The PDK used here is ASAP7 with modified .lib files: the timing, capacitance and power values were changed, while the .lef, .gds and wire RC files are unchanged. All results below are for the modified .lib, and differ from what the original PDK gives.

<file path="src/rtl/top_cap_pkg.sv">
// Shared types and helpers for the TOP response-capture stage: entry layout,
// MISR constants and the per-sample signature step.
package top_cap_pkg;

  localparam int          ENTRY_W   = 99;
  localparam logic [31:0] MISR_SEED = 32'hFFFF_FFFF;
  localparam logic [31:0] MISR_POLY = 32'h04C1_1DB7;

  typedef struct packed {
    logic        f459_87_;
    logic        jjh;
    logic        wrr_898;
    logic [31:0] data_rd_T;
    logic [63:0] d877;
  } cap_entry_t;

  // One MISR shift: Galois feedback on the outgoing MSB, then fold in the
  // 99-bit sample compressed to 32 bits by XOR of its words and flags.
  function automatic logic [31:0] misr_step(input logic [31:0] sig,
                                            input cap_entry_t  entry,
                                            input logic [31:0] poly);
    logic [31:0] fold;
    logic [31:0] fb;
    fold = entry.d877[63:32] ^ entry.d877[31:0] ^ entry.data_rd_T ^
           {29'd0, entry.f459_87_, entry.jjh, entry.wrr_898};
    fb   = sig[31] ? poly : 32'd0;
    return {sig[30:0], 1'b0} ^ fb ^ fold;
  endfunction

endpackage

</file>
<file path="src/rtl/cap_fifo.sv">
// Parameterised show-ahead synchronous FIFO; occupancy is tracked by a level
// counter so full/empty never depend on pointer equality.
module cap_fifo #(
  parameter int WIDTH = 99,
  parameter int DEPTH = 8
) (
  input  logic                     clk,
  input  logic                     reset,
  input  logic                     push_i,
  input  logic                     pop_i,
  input  logic [WIDTH-1:0]         wdata_i,
  output logic [WIDTH-1:0]         rdata_o,
  output logic                     valid_o,
  output logic [$clog2(DEPTH):0]   level_o,
  output logic                     full_o
);

  localparam int             AW        = $clog2(DEPTH);
  localparam int             LW        = AW + 1;
  localparam logic [AW-1:0]  PTR_STEP  = AW'(1'b1);
  localparam logic [LW-1:0]  LVL_STEP  = LW'(1'b1);
  localparam logic [LW-1:0]  LVL_FULL  = LW'(DEPTH);

  logic [WIDTH-1:0] mem_q [DEPTH];
  logic [AW-1:0]    wr_ptr_q, wr_ptr_d;
  logic [AW-1:0]    rd_ptr_q, rd_ptr_d;
  logic [LW-1:0]    level_q, level_d;
  logic             valid_q, valid_d;
  logic             full_q, full_d;

  // Next-state pointers and occupancy.
  always_comb begin
    wr_ptr_d = wr_ptr_q;
    rd_ptr_d = rd_ptr_q;
    level_d  = level_q;
    if (push_i) begin
      wr_ptr_d = wr_ptr_q + PTR_STEP;
    end else begin
      wr_ptr_d = wr_ptr_q;
    end
    if (pop_i) begin
      rd_ptr_d = rd_ptr_q + PTR_STEP;
    end else begin
      rd_ptr_d = rd_ptr_q;
    end
    case ({push_i, pop_i})
      2'b10:   level_d = level_q + LVL_STEP;
      2'b01:   level_d = level_q - LVL_STEP;
      default: level_d = level_q;
    endcase
    valid_d = (level_d != '0);
    full_d  = (level_d == LVL_FULL);
  end

  // Control state register.
  always_ff @(posedge clk) begin
    if (reset) begin
      wr_ptr_q <= '0;
      rd_ptr_q <= '0;
      level_q  <= '0;
      valid_q  <= 1'b0;
      full_q   <= 1'b0;
    end else begin
      wr_ptr_q <= wr_ptr_d;
      rd_ptr_q <= rd_ptr_d;
      level_q  <= level_d;
      valid_q  <= valid_d;
      full_q   <= full_d;
    end
  end

  // Storage array; contents beyond the level counter are never observed.
  always_ff @(posedge clk) begin
    if (push_i) begin
      mem_q[wr_ptr_q] <= wdata_i;
    end
  end

  assign rdata_o = valid_q ? mem_q[rd_ptr_q] : '0;
  assign valid_o = valid_q;
  assign level_o = level_q;
  assign full_o  = full_q;

endmodule

</file>
<file path="src/rtl/top_response_capture.sv">
// Captures TOP result samples into a show-ahead FIFO for a slower reader and
// keeps a sticky overflow flag, a saturating sample count and a MISR signature.
module top_response_capture
  import top_cap_pkg::*;
#(
  parameter int          DEPTH = 8,
  parameter logic [31:0] SEED  = MISR_SEED,
  parameter logic [31:0] POLY  = MISR_POLY
) (
  input  logic                     clk,
  input  logic                     reset,
  input  logic                     cap_en,
  input  logic [63:0]              d877,
  input  logic [31:0]              data_rd_T,
  input  logic                     wrr_898,
  input  logic                     jjh,
  input  logic                     f459_87_,
  input  logic                     clr_sig,
  input  logic                     rd_ready,
  output logic                     rd_valid,
  output logic [ENTRY_W-1:0]       rd_data,
  output logic [$clog2(DEPTH):0]   level,
  output logic                     full,
  output logic                     overflow,
  output logic [15:0]              sample_cnt,
  output logic [31:0]              signature
);

  cap_entry_t  entry_s;
  logic        pop_s;
  logic        push_s;
  logic        drop_s;

  logic        overflow_q, overflow_d;
  logic [15:0] cnt_q, cnt_d;
  logic [31:0] sig_q, sig_d;

  assign entry_s = {f459_87_, jjh, wrr_898, data_rd_T, d877};
  assign pop_s   = rd_valid & rd_ready;
  // A full FIFO still accepts a sample when the head leaves in the same cycle.
  assign push_s  = cap_en & (~full | pop_s);
  assign drop_s  = cap_en & full & ~pop_s;

  cap_fifo #(
    .WIDTH (ENTRY_W),
    .DEPTH (DEPTH)
  ) u_fifo (
    .clk     (clk),
    .reset   (reset),
    .push_i  (push_s),
    .pop_i   (pop_s),
    .wdata_i (entry_s),
    .rdata_o (rd_data),
    .valid_o (rd_valid),
    .level_o (level),
    .full_o  (full)
  );

  // Overflow, sample counter and signature next state; clr_sig beats push.
  always_comb begin
    overflow_d = overflow_q | drop_s;
    cnt_d      = cnt_q;
    sig_d      = sig_q;
    if (clr_sig) begin
      cnt_d = 16'd0;
      sig_d = SEED;
    end else if (push_s) begin
      cnt_d = (cnt_q == 16'hFFFF) ? cnt_q : cnt_q + 16'd1;
      sig_d = misr_step(sig_q, entry_s, POLY);
    end else begin
      cnt_d = cnt_q;
      sig_d = sig_q;
    end
  end

  // Status register bank.
  always_ff @(posedge clk) begin
    if (reset) begin
      overflow_q <= 1'b0;
      cnt_q      <= 16'd0;
      sig_q      <= SEED;
    end else begin
      overflow_q <= overflow_d;
      cnt_q      <= cnt_d;
      sig_q      <= sig_d;
    end
  end

  assign overflow   = overflow_q;
  assign sample_cnt = cnt_q;
  assign signature  = sig_q;

endmodule

</file>
<file path="config.mk">
export PLATFORM = asap7
export DESIGN_NAME = top_response_capture
export DESIGN_NICKNAME = d
export VERILOG_FILES = /design/src/rtl/top_cap_pkg.sv /design/src/rtl/cap_fifo.sv /design/src/rtl/top_response_capture.sv
export SDC_FILE = /design/constraint.sdc
export NUM_CORES = 1
export LEC_CHECK = 0
export ABC_CLOCK_PERIOD_IN_PS = 349
export BC_NLDM_LIB_FILES = /design/modified/asap7sc7p5t_AO_RVT_FF_nldm_211120.lib /design/modified/asap7sc7p5t_INVBUF_RVT_FF_nldm_220122.lib /design/modified/asap7sc7p5t_OA_RVT_FF_nldm_211120.lib /design/modified/asap7sc7p5t_SIMPLE_RVT_FF_nldm_211120.lib /design/modified/asap7sc7p5t_SEQ_RVT_FF_nldm_220123.lib
export BUFFER_PORTS_ARGS = -buffer_cell BUFx2_ASAP7_75t_R
export CORE_MARGIN = 2.5
export CORE_UTILIZATION = 30
export CORNER = BC
export DETAILED_ROUTE_END_ITERATION = 10
export GPL_TIMING_DRIVEN = 0
export PLACE_DENSITY = 0.53
export SYNTH_ARGS = -nofsm -noshare
export SYNTH_HDL_FRONTEND = slang
export SYNTH_SLANG_ARGS = --single-unit
</file>
<file path="constraint.sdc">
# times in ps, capacitances in fF
create_clock -name clk -period 349 [get_ports clk]
set_input_delay 34.9 -clock clk [delete_from_list [all_inputs] [get_ports clk]]
set_output_delay 34.9 -clock clk [all_outputs]
set_load 3 [all_outputs]
</file>
<file path="asap7_excerpts/config.mk">
# Some lines of asap7/config.mk
# A value set with ?= is a default, which the design's own settings replace.
export DONT_USE_CELLS          = *x1p*_ASAP7* *xp*_ASAP7*
export DONT_USE_CELLS          += SDF* ICG*
export IO_PLACER_H             ?= M4
export IO_PLACER_V             ?= M5
export PLACE_DENSITY ?= 0.60
export MIN_ROUTING_LAYER       ?= M2
export MIN_CLK_ROUTING_LAYER   ?= M4
export MAX_ROUTING_LAYER       ?= M7
</file>
<file path="asap7_excerpts/tech.lef">
# Some lines of asap7/lef/asap7_tech_1x_201209.lef
LAYER M1
  TYPE ROUTING ;
  DIRECTION VERTICAL ;
  PITCH 0.036 ;
  WIDTH 0.018 ;
END M1
LAYER M2
  TYPE ROUTING ;
  DIRECTION HORIZONTAL ;
  WIDTH 0.018 ;
  PITCH 0.045 0.036 ;
END M2
LAYER M3
  TYPE ROUTING ;
  DIRECTION VERTICAL ;
  PITCH 0.036 ;
  WIDTH 0.018 ;
END M3
LAYER M4
  TYPE ROUTING ;
  DIRECTION HORIZONTAL ;
  PITCH 0.048 ;
  WIDTH 0.024 ;
END M4
LAYER M5
  TYPE ROUTING ;
  DIRECTION VERTICAL ;
  PITCH 0.048 ;
  WIDTH 0.024 ;
END M5
LAYER M6
  TYPE ROUTING ;
  DIRECTION HORIZONTAL ;
  PITCH 0.064 ;
  WIDTH 0.032 ;
END M6
LAYER M7
  TYPE ROUTING ;
  DIRECTION VERTICAL ;
  PITCH 0.064 ;
  WIDTH 0.032 ;
  TYPE ROUTING ;
  DIRECTION VERTICAL ;
END M7
# Some lines of asap7/lef/asap7sc7p5t_28_R_1x_220121a.lef
SITE asap7sc7p5t
  CLASS CORE ;
  SIZE 0.054 BY 0.270 ;
END asap7sc7p5t
</file>
<file path="asap7_excerpts/setRC.tcl">
# Some lines of asap7/setRC.tcl
# kohm/um and fF/um, for estimates until the routed wires are extracted.
set_layer_rc -layer M2 -resistance 4.62311E-02 -capacitance 1.84542E-01
set_layer_rc -layer M3 -resistance 3.63251E-02 -capacitance 1.53955E-01
set_layer_rc -layer M4 -resistance 2.03083E-02 -capacitance 1.89434E-01
set_layer_rc -layer M5 -resistance 1.93005E-02 -capacitance 1.71593E-01
set_layer_rc -layer M6 -resistance 1.18619E-02 -capacitance 1.76146E-01
set_layer_rc -layer M7 -resistance 1.25311E-02 -capacitance 1.47030E-01
set_wire_rc -signal -resistance 3.23151E-02 -capacitance 1.73323E-01
set_wire_rc -clock -resistance 5.13971E-02 -capacitance 1.44549E-01
</file>
<file path="asap7_excerpts/modified/cells.lib">
/* modified .lib (not the original values) */
/* Excerpt of the modified library that the flow read. Cells: for some kinds of gate, the type with
   the most total area after synthesis (run 1). Some cells of the worst setup path after layout (run
   1) are included. Some of that path's arcs have their delay table, with only the index points near
   the path's slews and loads. The other tables are samples, cut to their first index points. All
   files have the units and conditions of the first. Everything else is left out. */
/* /design/modified/asap7sc7p5t_AO_RVT_FF_nldm_211120.lib (modified) */
library (asap7sc7p5t_AO_RVT_FF_nldm_211120) {
  delay_model : table_lookup;
  capacitive_load_unit (1,ff);
  leakage_power_unit : "1pW";
  time_unit : "1ps";
  voltage_unit : "1V";
  nom_voltage : 0.77;
  lu_table_template (delay_template_7x7_x1) {
    variable_1 : input_net_transition;
    variable_2 : total_output_net_capacitance;
  }
  power_lut_template (power_template_7x7_x1) {
    variable_1 : input_transition_time;
    variable_2 : total_output_net_capacitance;
  }
  cell (AO21x1_ASAP7_75t_R) {
    area : 0.08748;
    leakage_power () {
      value : 126.303;
    }
    pin (Y) {
      direction : output;
      function : "(A1 * A2) + (B)";
      timing () {
        related_pin : "A1";
        timing_sense : positive_unate;
        timing_type : combinational;
        cell_rise (delay_template_7x7_x1) {
          index_1 ("5, 10");
          index_2 ("0.72, 1.44, 2.88");
          values ( \
            "13.7822, 16.3247, 20.8787", \
            "14.7635, 17.3102, 21.8581" \
          );
        }
      }
      internal_power () {
        related_pin : "B";
        when : "(!A1 * !A2)";
        rise_power (power_template_7x7_x1) {
          index_1 ("5, 10");
          index_2 ("0.72, 1.44");
          values ( \
            "0.0747378, 0.0782538", \
            "0.0711492, 0.0740424" \
          );
        }
      }
    }
    pin (A1) {
      direction : input;
      capacitance : 0.644808;
    }
    pin (A2) {
      direction : input;
      capacitance : 0.65954;
    }
    pin (B) {
      direction : input;
      capacitance : 0.659842;
    }
  }
}
/* /design/modified/asap7sc7p5t_INVBUF_RVT_FF_nldm_220122.lib (modified) */
library (asap7sc7p5t_INVBUF_RVT_FF_nldm_211120) {
  lu_table_template (delay_template_7x7_x1) {
    variable_1 : input_net_transition;
    variable_2 : total_output_net_capacitance;
  }
  cell (BUFx2_ASAP7_75t_R) {
    area : 0.0729;
    leakage_power () {
      value : 133.077;
    }
    pin (Y) {
      direction : output;
      function : "A";
    }
    pin (A) {
      direction : input;
      capacitance : 0.617435;
    }
  }
  cell (BUFx4f_ASAP7_75t_R) {
    area : 0.11664;
    pin (Y) {
      direction : output;
      function : "A";
      timing () {
        related_pin : "A";
        timing_sense : positive_unate;
        timing_type : combinational;
        cell_fall (delay_template_7x7_x1) {
          index_1 ("20, 40, 80");
          index_2 ("23.04, 46.08");
          values ( \
            "37.7336, 54.5924", \
            "43.8955, 60.7176", \
            "52.3327, 69.2123" \
          );
        }
      }
    }
    pin (A) {
      direction : input;
      capacitance : 1.16625;
    }
  }
  cell (INVx1_ASAP7_75t_R) {
    area : 0.04374;
    leakage_power () {
      value : 52.5121;
    }
    pin (Y) {
      direction : output;
      function : "!A";
      timing () {
        related_pin : "A";
        timing_sense : negative_unate;
        timing_type : combinational;
        cell_rise (delay_template_7x7_x1) {
          index_1 ("5, 10");
          index_2 ("0.72, 1.44, 2.88");
          values ( \
            "4.32437, 5.96865, 9.18842", \
            "5.55498, 7.36882, 10.5741" \
          );
        }
      }
    }
    pin (A) {
      direction : input;
      capacitance : 0.881994;
    }
  }
}
/* /design/modified/asap7sc7p5t_OA_RVT_FF_nldm_211120.lib (modified) */
library (asap7sc7p5t_OA_RVT_FF_nldm_211120) {
  lu_table_template (delay_template_7x7_x1) {
    variable_1 : input_net_transition;
    variable_2 : total_output_net_capacitance;
  }
  cell (OA211x2_ASAP7_75t_R) {
    area : 0.11664;
    leakage_power () {
      value : 181.285;
    }
    pin (Y) {
      direction : output;
      function : "(A1 * B * C) + (A2 * B * C)";
      timing () {
        related_pin : "A2";
        timing_sense : positive_unate;
        timing_type : combinational;
        cell_fall (delay_template_7x7_x1) {
          index_1 ("20, 40");
          index_2 ("1.44, 2.88");
          values ( \
            "35.134, 38.8121", \
            "42.5763, 46.2243" \
          );
        }
      }
    }
    pin (A1) {
      direction : input;
      capacitance : 0.741397;
    }
    pin (A2) {
      direction : input;
      capacitance : 0.781474;
    }
    pin (B) {
      direction : input;
      capacitance : 0.598713;
    }
    pin (C) {
      direction : input;
      capacitance : 0.612748;
    }
  }
}
/* /design/modified/asap7sc7p5t_SIMPLE_RVT_FF_nldm_211120.lib (modified) */
library (asap7sc7p5t_SIMPLE_RVT_FF_nldm_250407) {
  lu_table_template (delay_template_7x7) {
    variable_1 : input_net_transition;
    variable_2 : total_output_net_capacitance;
  }
  power_lut_template (power_template_7x7) {
    variable_1 : input_transition_time;
    variable_2 : total_output_net_capacitance;
  }
  cell (AND3x1_ASAP7_75t_R) {
    area : 0.08748;
    cell_leakage_power : 86.4063;
    leakage_power () {
      value : 86.4063;
    }
    pin (Y) {
      direction : output;
      function : "(A * B * C)";
      timing () {
        related_pin : "C";
        timing_sense : positive_unate;
        timing_type : combinational;
        cell_fall (delay_template_7x7) {
          index_1 ("10, 20");
          index_2 ("0.72, 1.44, 2.88, 5.76");
          values ( \
            "10.4822, 12.043, 14.8734, 20.2885", \
            "12.7797, 14.3663, 17.2219, 22.6398" \
          );
        }
      }
    }
    pin (A) {
      direction : input;
      capacitance : 0.718654;
    }
    pin (B) {
      direction : input;
      capacitance : 0.673692;
    }
    pin (C) {
      direction : input;
      capacitance : 0.709959;
    }
  }
  cell (FAx1_ASAP7_75t_R) {
    area : 0.20412;
    cell_leakage_power : 247.231;
    leakage_power () {
      value : 247.231;
    }
    pin (CON) {
      direction : output;
      function : "(!A * !B) + (!A * !CI) + (!B * !CI)";
      timing () {
        related_pin : "A";
        timing_sense : negative_unate;
        timing_type : combinational;
        cell_rise (delay_template_7x7) {
          index_1 ("5, 10");
          index_2 ("0.72, 1.44, 2.88");
          values ( \
            "10.3941, 13.1912, 18.724", \
            "11.3963, 14.2028, 19.752" \
          );
        }
      }
    }
    pin (SN) {
      direction : output;
      function : "(A * B * !CI) + (A * !B * CI) + (!A * B * CI) + (!A * !B * !CI)";
    }
    pin (A) {
      direction : input;
      capacitance : 1.90025;
    }
    pin (B) {
      direction : input;
      capacitance : 2.08504;
    }
    pin (CI) {
      direction : input;
      capacitance : 1.5357;
    }
  }
  cell (NAND2x1_ASAP7_75t_R) {
    area : 0.08748;
    cell_leakage_power : 143.125;
    leakage_power () {
      value : 143.125;
    }
    pin (Y) {
      direction : output;
      function : "(!A) + (!B)";
      timing () {
        related_pin : "A";
        timing_sense : negative_unate;
        timing_type : combinational;
        cell_rise (delay_template_7x7) {
          index_1 ("5, 10, 20");
          index_2 ("0.72, 1.44, 2.88");
          values ( \
            "9.92632, 12.4892, 17.4711", \
            "12.0243, 14.6025, 19.6183", \
            "15.7367, 18.8044, 24.0179" \
          );
        }
      }
    }
    pin (A) {
      direction : input;
      capacitance : 1.20846;
    }
    pin (B) {
      direction : input;
      capacitance : 1.21022;
    }
  }
  cell (NOR2x1_ASAP7_75t_R) {
    area : 0.08748;
    cell_leakage_power : 50.9189;
    leakage_power () {
      value : 50.9189;
    }
    pin (Y) {
      direction : output;
      function : "(!A * !B)";
      timing () {
        related_pin : "A";
        timing_sense : negative_unate;
        timing_type : combinational;
        cell_rise (delay_template_7x7) {
          index_1 ("5, 10");
          index_2 ("0.72, 1.44");
          values ( \
            "7.75681, 9.91643", \
            "9.1501, 11.3786" \
          );
        }
      }
      internal_power () {
        related_pin : "B";
        rise_power (power_template_7x7) {
          index_1 ("5, 10, 20");
          index_2 ("0.72, 1.44");
          values ( \
            "0.332183, 0.33986", \
            "0.323648, 0.330014", \
            "0.322139, 0.32537" \
          );
        }
      }
    }
    pin (A) {
      direction : input;
      capacitance : 1.15481;
    }
    pin (B) {
      direction : input;
      capacitance : 1.17044;
    }
  }
  cell (OR3x1_ASAP7_75t_R) {
    area : 0.08748;
    cell_leakage_power : 97.561;
    leakage_power () {
      value : 97.561;
    }
    pin (Y) {
      direction : output;
      function : "(A) + (B) + (C)";
      timing () {
        related_pin : "C";
        timing_sense : positive_unate;
        timing_type : combinational;
        cell_fall (delay_template_7x7) {
          index_1 ("10, 20");
          index_2 ("0.72, 1.44, 2.88");
          values ( \
            "24.3463, 27.3743, 32.399", \
            "26.3555, 29.3696, 34.3966" \
          );
        }
      }
    }
    pin (A) {
      direction : input;
      capacitance : 0.843267;
    }
    pin (B) {
      direction : input;
      capacitance : 0.791011;
    }
    pin (C) {
      direction : input;
      capacitance : 0.833686;
    }
  }
  cell (XNOR2x2_ASAP7_75t_R) {
    area : 0.16038;
    cell_leakage_power : 158.996;
    leakage_power () {
      value : 158.996;
    }
    pin (Y) {
      direction : output;
      function : "(A * B) + (!A * !B)";
      timing () {
        related_pin : "A";
        timing_sense : non_unate;
        timing_type : combinational;
        cell_rise (delay_template_7x7) {
          index_1 ("5, 10, 20");
          index_2 ("1.44, 2.88");
          values ( \
            "21.5647, 23.9228", \
            "22.7663, 25.13", \
            "24.8694, 27.2301" \
          );
        }
      }
    }
    pin (A) {
      direction : input;
      capacitance : 1.22293;
    }
    pin (B) {
      direction : input;
      capacitance : 1.1462;
    }
  }
}
/* /design/modified/asap7sc7p5t_SEQ_RVT_FF_nldm_220123.lib (modified) */
library (asap7sc7p5t_SEQ_RVT_FF_nldm_220123) {
  lu_table_template (delay_template_7x7) {
    variable_1 : input_net_transition;
    variable_2 : total_output_net_capacitance;
  }
  power_lut_template (passive_power_template_7x1) {
    variable_1 : input_transition_time;
  }
  cell (DFFHQNx1_ASAP7_75t_R) {
    area : 0.2916;
    leakage_power () {
      value : 247.145;
    }
    pin (QN) {
      direction : output;
      function : "IQN";
      timing () {
        related_pin : "CLK";
        timing_sense : non_unate;
        timing_type : rising_edge;
        cell_fall (delay_template_7x7) {
          index_1 ("10, 20, 40");
          index_2 ("1.44, 2.88");
          values ( \
            "49.2586, 56.8854", \
            "52.8437, 60.4625", \
            "58.0197, 65.6367" \
          );
        }
      }
    }
    pin (CLK) {
      direction : input;
      capacitance : 0.584651;
      internal_power () {
        when : "(!D * !QN)";
        fall_power (passive_power_template_7x1) {
          index_1 ("5, 10, 20");
          values ( \
            "0.452562, 0.448909, 0.445657" \
          );
        }
      }
    }
    pin (D) {
      direction : input;
      capacitance : 0.695912;
    }
    ff (IQN,IQNN) {
      clocked_on : "CLK";
      next_state : "!D";
    }
  }
}
</file>
# results with the modified .lib
# Yosys cells after proc, flatten, opt, wreduce, memory -nomap -nowiden
# Memories as Yosys holds them, arrays and structs flattened. A register that Yosys moved wholly into a read port is not among the register bits.
# Cells that the tools add are included.
dict set report classes {
  addsub 5
  n_eq_ne 4
  muxes 7
  n_bitwise 14
  n_reduce_logical 3
}
# cell n
set op_table {}
lappend op_table {{2-to-1 mux 99 bit} 1}
lappend op_table {{bitwise XOR 32 bit} 3}
lappend op_table {{bitwise XOR 32 x 27 -> 32 bit} 1}
lappend op_table {{bitwise XOR 32 x 3 -> 32 bit} 1}
lappend op_table {{2-to-1 mux 27 bit} 1}
lappend op_table {{adder 16 x 1 -> 16 bit (second input constant)} 1}
lappend op_table {{== test 16 bit (second input constant)} 1}
lappend op_table {{one-hot mux 4 bit (2 select lines)} 1}
lappend op_table {{adder 3 x 1 -> 3 bit (second input constant)} 2}
lappend op_table {{2-to-1 mux 3 bit} 2}
lappend op_table {{adder 4 x 1 -> 4 bit (second input constant)} 1}
lappend op_table {{bitwise AND 1 bit} 4}
lappend op_table {{== test 4 bit (second input constant)} 1}
lappend op_table {{nonzero test 4 bit} 1}
lappend op_table {{subtractor 4 x 1 -> 4 bit (second input constant)} 1}
lappend op_table {{inverter 1 bit} 3}
lappend op_table {{== test 2 x 1 -> 1 bit (second input constant)} 1}
lappend op_table {{== test 2 bit (second input constant)} 1}
lappend op_table {{2-to-1 mux 1 bit} 2}
lappend op_table {{bitwise OR 1 bit} 2}
lappend op_table {{AND reduction 2 bit} 1}
lappend op_table {{OR reduction 2 bit} 1}
dict set report word_totals {
  regBits 61
  mem_bits_rw 792
  inputBits 104
  output_inout_bits 154
  word_cells 42
  memories 1
}
# name words width read_ports rd_clocked_by_memory_dff write_ports line
set mem_list {}
lappend mem_list {u_fifo.mem_q 8 99 1 1 1 cap_fifo.sv:24} ;# logic [WIDTH-1:0] mem_q [DEPTH];

# Depth between registers and ports, before layout
# Gate-level depths: netlist (run 1).
dict set report depth {
  depth_word 6
  mapped_depth 10
  mapped_depth_nobuf 9
}

# By module
# Synthesis (run 1) repeated with hierarchy kept, for this count alone.
dict set report unflattened {
  hier_cells 4692
  hier_area_um2 595.666
}
# module instances cells_each area_per_inst_um2 seq_area_each_um2
set modules_own_cells {}
lappend modules_own_cells {cap_fifo 1 4314 545.438 235.321}
lappend modules_own_cells {top_response_capture 1 378 50.228 14.288}

# Worst setup path before layout (run 1)
# Ideal clock, no wire load.
dict set report synth_path {
  path_kind {register to register}
  from {register cnt_q[0] (netlist: sample_cnt[0])}
  to {register cnt_q[11] (netlist: sample_cnt[11])}
  setup_ps 15.2
  t_arrival_ps 264.2
  t_required_ps 333.8
  slack_ps 69.6
  path_stages_with_launch 7
  n_path_buf 1
  cell_sequence {DFFHQNx1 > OR4x1 > OR3x1 > OA211x2 > BUFx6f > AO21x1 > OA211x2}
}
dict set report synth_via {
  elab_chain_len 3
  elab_cells_between_ends 4
  cone_classes {1 x add/sub; 1 x eq/ne; 1 x bitwise; 1 x reduce/logical}
}
# element line
set synth_lines {}
lappend synth_lines {{from (decl)} top_response_capture.sv:35} ;# logic [15:0] cnt_q, cnt_d;
lappend synth_lines {{from (signal assigned)} top_response_capture.sv:84} ;# cnt_q <= cnt_d;
lappend synth_lines {{branches (longest 3 deep; another with adder 16 x 1 -> 16 bit)} -}
# Parallel ways; which one is timed is not known.
# A chain may end at the register's enable or synchronous reset.

# The excerpt's cells in the synthesized netlist (run 1)
# cell_type n total_area_um2
set synth_cell_usage {}
lappend synth_cell_usage {DFFHQNx1 856 249.610}
lappend synth_cell_usage {AO21x1 827 72.346}
lappend synth_cell_usage {NOR2x1 804 70.334}
lappend synth_cell_usage {OA211x2 402 46.889}
lappend synth_cell_usage {NAND2x1 407 35.604}
lappend synth_cell_usage {BUFx2 425 30.982}
lappend synth_cell_usage {INVx1 465 20.339}
lappend synth_cell_usage {OR3x1 222 19.421}
lappend synth_cell_usage {XNOR2x2 115 18.444}
lappend synth_cell_usage {AND3x1 136 11.897}
lappend synth_cell_usage {FAx1 1 0.204}
lappend synth_cell_usage {{other types (17)} 113 11.547}
lappend synth_cell_usage {{all cells} 4773 587.618}

# Worst setup path after layout (run 1), arc by arc
# With extracted wires. A load is pins plus wire; the timer also models wire resistance, so a delay can differ from the table's value at that load.
dict set report layout_path_start {
  path_kind {register to output}
  launch_clock_arrival_ps 93.0
}
# cell_type arc edges input_wire_delay_ps input_slew_ps load_cap_fF arc_delay_ps t_out_ps
set layout_arcs {}
lappend layout_arcs {DFFHQNx1 CLK->QN rise->fall 0.0 17.5 2.23 56.0 148.9}
lappend layout_arcs {BUFx6f A->Y fall->fall 0.3 29.0 15.90 29.8 179.1}
lappend layout_arcs {BUFx4f A->Y fall->fall 1.8 23.8 28.78 34.4 215.3}
lappend layout_arcs {BUFx6f A->Y fall->fall 22.8 86.6 11.25 39.5 277.5}
lappend layout_arcs {OA211x2 A2->Y fall->fall 1.2 20.7 1.13 34.6 313.3}
lappend layout_arcs {OR3x1 C->Y fall->fall 0.1 13.6 1.12 26.7 340.2}
lappend layout_arcs {AND3x1 C->Y fall->fall 0.1 13.3 1.87 13.5 353.8}
lappend layout_arcs {BUFx2 A->Y fall->fall 0.5 10.2 3.32 22.0 376.2}
dict set report layout_capture {
  t_arrival_ps 376.7
  t_required_ps 314.1
  slack_ps -62.6
}

# results with the modified .lib
==> flow_summary.ini, run 1 <==
[final_layout]
syn_to_final_growth_pct = 12.8
postLayoutCellArea_um2 = 663
multiInputGateArea_um2 = 284
register_area_um2 = 250
antenna-diode-count = 0
drive_gt1_share_pct = 28.9
n_fill_cell = 9352
nets = 5343
final_cell_count_no_fill = 5679

[floorplan]
die_h_um = 49.3
core-area_um2 = 1940
die_w_um = 49.3
placementRows = 163
io_pins = 258
initial_utilization_pct = 30.2
die-area_um2 = 2430

[logic_synthesis]
synthAdderAreaFrac_pct = 0.0347
ys_warn_count = 1
synthCells = 4773
synth.distinct_cells = 28
seq_area_frac_synth_pct = 42.5
synth-simple-area-share_pct = 24.3
ys_ff_latch = 856
synth_xor_area_share_pct = 3.17
synth_comb_area_leader = simple AND/OR/NAND/NOR gates
netlist_area_um2 = 588
synth-compound-area-share_pct = 20.7
postSynthNetCount = 4878
avgSynthCellArea_um2 = 0.123

[critical_path]
arrival_ps = 377
path_class = register to output port
timing.rr.start = u_fifo.valid_o$_SDFF_PP0_
worstSetupStartpointType = register
cp_data_required_time_ps = 314
cp-end-kind = output port
worstPathMaxFanout = 12
reg2regPathDepth = 8

[job]
maxCapViolCount = 0

[sta]
rsz0062_at_grt = yes
slew_headroom_pct = 67.5
tightest_slew_ps = 104
fin_hold_ws_ps = 10.8
setup_viol = 109
final-max-slew-violation-count = 0
fin_crit_ps = 412
setup_ws_ps = -62.6
fin_crit_sh_pct = 118
fmaxAchievable_mhz = 2430
skew_ps = 12.7
hold_viol = 0

[pwr]
p_leak_uw = 0.673
power_density_nw_per_um2 = 16700
total_power_uw = 11000
peakVddDrop_v = 0.00687

[drt]
routed-wl-m3_um = 8850
first_pass_iters = 4
drc = 0
wl_m2_um = 7690
wl_per_cell_um = 3.33
viasPerCell = 7.70
first_iter_violations = 1095
routed_wl_um = 18900
vias = 43700
m4_length_um = 1910
ant_nets = 0

[status]
failed_checks = setup timing
status = finished with violations

[placement]
port_buffers = 158
dp_hpwl_um = 13600
routabilityCongestion = 0.581
dp.cells = 5339
place_area_um2 = 611

[hold_path]
hp-class = primary input to register
min-delay-start = data_rd_T[8]
worstHoldPathCells = 4

[global_route]
grt_usage_pct = 8.93
grt_pass1_vias = 37200
grt_overflow_total = 0
grt_pass1_wl_um = 25800
grt_max_degree = 25

[cts]
clock_path_buffers = 3
clock_latency_ps = 97
cts_tree = done
root_buffer = BUFx16f
cts_htree_levels = 2
clk_transition_reported_paths_ps = 18
cts_sinks = 856
numCtsBuffers = 47
## worst max-delay path, cell delays in order (launching register included)
cell,delay (ps)
DFFHQNx1,56
BUFx6f,30
BUFx4f,34
BUFx6f,40
OA211x2,35
OR3x1,27
AND3x1,13
BUFx2,22
## layout by cell type, fill, tap and decap left out, drive strengths merged
master  count
OR5         3
NAND2     407
DFFHQN    856
OR3       222
AO21      827
AO211       1
OAI21       2
AND2       27
FA          1
AND5       10
NOR2      804
OR2         5
AOI21       6
NAND3       2
OA21       10
XOR2        1
AND4        4
AO221       1
XNOR2     115
NOR3        1
INV       480
AO31        1
BUF       941
OA211     402
OR4         6
AND3      136
## layout make-up
class | instances | area share (%)
Tap cell | 408 | 1.79
Clock inverter | 15 | 0.147
Buffer | 458 | 6.22
Timing Repair Buffer | 416 | 4.69
Multi-Input combinational cell | 2994 | 42.8
Sequential cell | 856 | 37.6
Inverter | 465 | 3.08
Clock buffer | 67 | 3.63
## metrics by stage
| stage | utilization, % | setup TNS, ps | worst slack (ps) |
|---|---|---|---|
| finish | 34.1 | -5071 | -62.6 |
| global route | 34.1 | -6917 | -81.1 |
| CTS | 34.0 | -6233 | -66.2 |
| detailed placement | 31.4 | -5878 | -66.2 |
| global placement | 31.4 | -5735 | -64.9 |
| floorplan | - | 0 | 69.6 |
## worst paths after layout
path                            slack, ps                       endpoint
worst max-delay path                  -63                    rd_data[41]
worst min-delay path                   11  u_fifo.mem_q[5][72]$_DFFE_PP_
worst max register to register         -2  u_fifo.mem_q[0][55]$_DFFE_PP_
worst min register to register         58                       register
## sequential cells by signal (all words and copies together) (netlist names), 3 cells and up, named ones only
register	count
sample_cnt	16
signature	32
u_fifo.level_o	4
u_fifo.mem_q	792
u_fifo.rd_ptr_q	3
u_fifo.wr_ptr_q	3
## cell usage after synthesis, drive strengths merged
cell type	n	area share [%]
XOR2	1	0.027
OR5	3	0.060
DFFHQN	856	42
AO211	1	0.040
FA	1	0.035
AO221	1	0.025
AND2	27	0.40
NOR3	1	0.027
INV	465	3.5
AND4	4	0.069
OR2	5	0.074
NAND2	407	6.1
NAND3	2	0.055
OAI21	2	0.040
AO21	827	12
BUF	458	5.8
OA211	402	8.0
OR4	6	0.10
OA21	10	0.17
NOR2	804	12
AO31	1	0.040
AOI21	6	0.12
AND5	10	0.20
XNOR2	115	3.1
AND3	136	2.0
OR3	222	3.3
## power by group
group / switching, uW / internal [uW] / total [uW]
registers: 803 / 3300 / 4100
logic: 2030 / 1570 / 3600
clock network: 1510 / 1840 / 3350
total: 4340 / 6710 / 11000
## kinds of logic (layout without fill, tap and decap cells)
logic type	count (synthesis)	after routing
buffers and inverters	923	1421
DFF	856	856
and+or+nand+nor	1627	1627
AOI/OAI and AO/OA	1250	1250
xor gates and xnor gates	116	116
adders and majority gates	1	1
## routing by layer
metal,global-route usage (%),part of all wire [%]
M3,17.8,47
M6,0,0.042
M4,3.02,10
M7,0,0
M5,1.35,2.3
M2,21.1,41
## what timing repair did
| item | CTS | global route |
|---|---|---|
| cloned | 2 | 4 |
| setup buffers | 2 | 0 |
| hold buffers | 250 | 0 |
| gates resized for setup | 238 | 65 |
| pin swaps | 9 | 7 |
| setup endpoints to repair | 147 | 427 |
| endpoints found under the hold margin | 818 | 0 |
No activity file was read; power rests on OpenSTA's default activity.
==> run 2, diff against run 1 <==
CELL_PAD_IN_SITES_DETAIL_PLACEMENT = 0   (was not set)
CELL_PAD_IN_SITES_GLOBAL_PLACEMENT = 1   (was not set)
PLACE_DENSITY = 0.62   (was 0.53)
# results with the modified .lib
==> flow_summary.ini, run 2 (synthesis gave the netlist of run 1 again) <==
[critical_path]
cp_slowest_stage_delay_ps = 54
path_common_cell = BUFx6f
path_class = register to output port
cp_cell_sequence = BUFx6f, BUFx12f, BUFx6f, NAND2x1, OA211x2, OR3x1, AND3x1, BUFx2
worstPathMaxFanout = 10
arrival_ps = 363
worstSetupStartpointType = register
reg2regPathDepth = 9
cp_data_required_time_ps = 314
cp-end-kind = output port
crit_slowest_cell = DFFHQNx1

[sta]
rsz0062_at_grt = yes
setup_viol = 100
tightest_slew_ps = 107
skew_ps = 11.3
hold_viol = 0
final-max-slew-violation-count = 0
fmaxAchievable_mhz = 2510
setup_ws_ps = -49.0
slew_headroom_pct = 66.4
fin_crit_ps = 398
fin_crit_sh_pct = 114

[drt]
viasPerCell = 7.70
ant_nets = 0
routed-wl-m3_um = 8920
vias = 43900
m4_length_um = 1700
routed_wl_um = 19100
first_pass_iters = 4
drc = 0
wl_per_cell_um = 3.35
first_iter_violations = 941
wl_m2_um = 8020

[floorplan]
initial_utilization_pct = 30.2
die_w_um = 49.3
die-area_um2 = 2430
placementRows = 163
die_h_um = 49.3
io_pins = 258
core-area_um2 = 1940

[placement]
port_buffers = 158
dpl_worst_slack_ps = -72.6
dp_hpwl_um = 13700
routabilityCongestion = 0.587
place_area_um2 = 611

[final_layout]
top_register = u_fifo.mem_q
largest_register_ffs = 792
postLayoutCellArea_um2 = 665
drive_gt1_share_pct = 29.2
antenna-diode-count = 0
syn_to_final_growth_pct = 13.2
final_cell_mix = DFFHQNx1, AO21x1, NOR2x1, BUFx2, INVx1
nets = 5365
final_common_cell = DFFHQNx1

[cts]
cts_htree_levels = 2
clk_transition_reported_paths_ps = 22
clock_latency_ps = 96
cts_tree = done
cts_sinks = 856
numCtsBuffers = 47
root_buffer = BUFx16f
clock_path_buffers = 3

[global_route]
grt_usage_pct = 9.03
grt_pass1_vias = 37300
grt_max_degree = 25
grt_overflow_total = 0
grt_pass1_wl_um = 26000

[status]
status = finished with violations
failed_checks = setup timing

[pwr]
peakVddDrop_v = 0.00761
p_leak_uw = 0.676
power_density_nw_per_um2 = 16500
total_power_uw = 11000

[hold_path]
hp-class = primary input to register
worstHoldPathCells = 4

[job]
maxCapViolCount = 0
==> run 2: changes by cell type in the layout (fill, tap and decap cells not counted), sizes merged <==
| cell | before | now |
|---|---|---|
| BUF | 941 | 961 |
| CKINVDC | 0 | 1 |
| INV | 480 | 485 |
==> run 2: path summary, 6_finish.rpt <==
kind	slack (ps)	end	start
min	11	u_fifo.mem_q[2][23]$_DFFE_PP_	d877[23]
max	-49	rd_data[30]	register
max reg2reg	1	u_fifo.mem_q[2][73]$_DFFE_PP_	u_fifo.valid_o$_SDFF_PP0_
min reg2reg	59	u_fifo.rd_ptr_q[1]$_SDFFE_PP0P_	u_fifo.rd_ptr_q[1]$_SDFFE_PP0P_
==> run 2: area by class of cell <==
| cell class | instances | area [um^2] |
|---|---|---|
| Fill cell | 9450 | 1280 |
| Multi-Input combinational cell | 2994 | 284 |
| Sequential cell | 856 | 250 |
| Buffer | 458 | 42.6 |
| Timing Repair Buffer | 438 | 32.5 |
| Clock buffer | 65 | 23.1 |
| Inverter | 465 | 20.4 |
| Tap cell | 408 | 11.9 |
| Clock inverter | 21 | 1.60 |
==> run 2: per-layer routing <==
metal	part of all wire, %	track usage, %	vias to the layer above
M5	2.6	1.53	2
M3	47	18.1	2308
M7	0	0	-
M2	42	21.5	24900
M4	8.9	2.72	263
M1	-	-	16500
M6	0	0	2
==> run 2: per-stage QoR <==
stage / util, % / setup TNS (ps) / hold WS [ps] / cells
final: 34.2 / -4402 / 11.3 / 5705
after global routing: 34.2 / -6272 / 3.96 / 5705
after CTS: 34.1 / -6112 / 0.161 / 5704
after detailed placement: 31.4 / -6924 / 58.3 / 5339
after global placement: 31.4 / -6860 / 57.6 / 5339
after floorplan: - / 0 / 44.4 / 4773
==> run 2: critical path: cells and delay by family, from the launching register on <==
kind	cells	cell delay [ps]
AOI/OAI and AO/OA	1	39
DFF	1	54
and+or+nand+nor	3	48
buffers and inverters	4	107
==> run 2: where the power goes <==
part | switching (uW) | leakage (uW) | total (uW) | internal (uW)
Sequential | 803 | 0.198 | 4100 | 3300
Combinational | 2030 | 0.441 | 3610 | 1580
Clock | 1530 | 0.0374 | 3300 | 1770
Total | 4360 | 0.676 | 11000 | 6650
==> run 2: what timing repair did <==
item	in CTS	in global routing
endpoints found under the hold margin	820	0
endpoints found under the setup margin	243	497
cloned	0	1
hold buffers	278	0
gates resized for setup	272	66
setup buffers	1	0
pin swaps	3	15
==> run 3, diff against run 2 <==
ABC_AREA = 1   (was not set)
PLACE_DENSITY = 0.66   (was 0.62)
# results with the modified .lib
==> flow_summary.ini, run 3 <==
[status]
status = finished with violations
failed_checks = setup timing

[floorplan]
io_pins = 258
placementRows = 164
die_w_um = 49.6
die_h_um = 49.6
die-area_um2 = 2460
initial_utilization_pct = 30.2
core-area_um2 = 1970

[logic_synthesis]
synthAdderAreaFrac_pct = 0.0343
postSynthNetCount = 4742
synth_comb_area_leader = compound AO/OA/AOI/OAI gates
synth_xor_area_share_pct = 2.96
synth.distinct_cells = 26
ys_ff_latch = 856
ys.flop_type = DFFHQNx1
synth-compound-area-share_pct = 25.3
ys_warn_count = 1
yosys-top-cells-count = AO21x1, DFFHQNx1, NOR2x1
synth_most_common_cell = AO21x1
yosys.area.top_type = DFFHQNx1
synth_area_leaders = DFFHQNx1, AO21x1, NOR2x1
netlist_area_um2 = 596
synth_top_area_share_pct = 41.9
avgSynthCellArea_um2 = 0.128
synth-simple-area-share_pct = 20.8
synthCells = 4637
seq_area_frac_synth_pct = 41.9
synthArstFlopShare_pct = 0

[final_layout]
final_cell_mix = AO21x1, DFFHQNx1, NOR2x1, BUFx2, NAND2x1
drive_gt1_share_pct = 25.0
antenna-diode-count = 0
top_register = u_fifo.mem_q
final_common_cell = AO21x1
final_cell_count_no_fill = 5610
syn_to_final_growth_pct = 13.2
largest_register_ffs = 792
nets = 5271

[drt]
drc = 0
ant_nets = 0
first_pass_iters = 5
viasPerCell = 7.75
first_iter_violations = 1108
routed_wl_um = 19100
wl_per_cell_um = 3.41
vias = 43500

[critical_path]
worstSetupStartpointType = register
worstPathMaxFanout = 10
cp-end-kind = output port
path_common_cell = BUFx12f
arrival_ps = 361
critPathBufInv = 5
cp_cell_sequence = BUFx6f, INVx5, BUFx12f, BUFx12f, NAND2x1, AO221x1, AND3x1, BUFx2
path_class = register to output port
critPathTopFamily = buffers and inverters
crit_slowest_cell = DFFHQNx1
reg2reg_slack_ps = 31
cp_slowest_stage_delay_ps = 54
cp_data_required_time_ps = 314

[placement]
port_buffers = 158
routabilityCongestion = 0.587
dp.cells = 5206
dpl_worst_slack_ps = -32.7
dp_hpwl_um = 13700

[cts]
clk_transition_reported_paths_ps = 19
numCtsBuffers = 46
clock_latency_ps = 98
root_buffer = BUFx16f
clock_path_buffers = 3
cts_tree = done
cts_htree_levels = 2
cts_sinks = 856

[sta]
rsz0062_at_grt = yes
fin_crit_ps = 396
hold_viol = 0
final-max-slew-violation-count = 0
skew_ps = 13.5
setup_viol = 99
tightest_slew_ps = 84.0
slew_headroom_pct = 73.8
fmaxAchievable_mhz = 2530
setup_ws_ps = -47.0
fin_crit_sh_pct = 113

[pwr]
peakVddDrop_v = 0.00688
p_leak_uw = 0.663
power_density_nw_per_um2 = 16200
total_power_uw = 10900

[hold_path]
hp-class = primary input to register

[global_route]
grt_overflow_total = 0
grt_max_degree = 26
grt_usage_pct = 8.98
grt_pass1_wl_um = 26000
grt_pass1_vias = 37400

[job]
maxCapViolCount = 0
run 3: worst min-delay path, stage by stage:
cell and delay, ps:
BUFx2 14, BUFx2 21, BUFx2 28, AO21x1 22
run 3: cells by family after synthesis:
family                   Yosys count
flip-flops                       856
AO/OA/AOI/OAI                   1490
XOR/XNOR                         110
AND/OR/NAND/NOR                 1411
buffers and inverters            769
adder cells (fa/ha/maj)            1
run 3: final timing paths:
| check | startpoint | end | cells past startpoint |
|---|---|---|---|
| hold reg to reg | u_fifo.mem_q[7][73]$_DFFE_PP_ | u_fifo.mem_q[7][73]$_DFFE_PP_ | 2 |
| setup reg to reg | u_fifo.valid_o$_SDFF_PP0_ | u_fifo.mem_q[3][65]$_DFFE_PP_ | 11 |
| hold / removal | data_rd_T[11] | u_fifo.mem_q[1][75]$_DFFE_PP_ | 4 |
| setup / recovery | register | rd_data[16] | 8 |
run 3: what timing repair did:
action,4_1_cts,5_1_grt
resized for setup,234,37
cloned,2,3
setup buffers,3,0
hold endpoints to repair,833,0
hold buffers,315,0
endpoints found under the setup margin,100,99
run 3: area by class of cell:
type                            count  area (um^2)
Buffer                            465         47.0
Clock buffer                       66         22.8
Fill cell                        9421         1300
Sequential cell                   856          250
Clock inverter                     15         1.12
Inverter                          304         13.5
Tap cell                          411         12.0
Multi-Input combinational cell   3012          293
Timing Repair Buffer              481         35.7
run 3: metrics by stage:
step / area (um^2) / util [%] / hold slack (ps) / setup TNS [ps]
6_report: 674 / 34.2 / 11.9 / -4016
5_1_grt: 674 / 34.2 / 6.38 / -5651
4_1_cts: 673 / 34.1 / 0.143 / -5168
3_5_place_dp: 619 / 31.4 / 55.5 / -2424
3_3_place_gp: 619 / 31.4 / 55.5 / -2249
2_1_floorplan: 596 / - / 37.3 / 0
run 3: where the power goes:
group / internal (uW) / switching [uW] / total (uW)
clock: 1750 / 1510 / 3250
combinational: 1480 / 2070 / 3550
sequential: 3290 / 837 / 4120
total: 6520 / 4420 / 10900
run 3: layer usage:
metal / vias to the layer above / wire [um] / global-route usage, %
M7: - / 1 / 0
M6: 2 / 7 / 0
M5: 6 / 542 / 1.62
M4: 287 / 1780 / 2.58
M3: 2359 / 8910 / 17.9
M2: 24500 / 7890 / 21.4
M1: 16400 / - / -
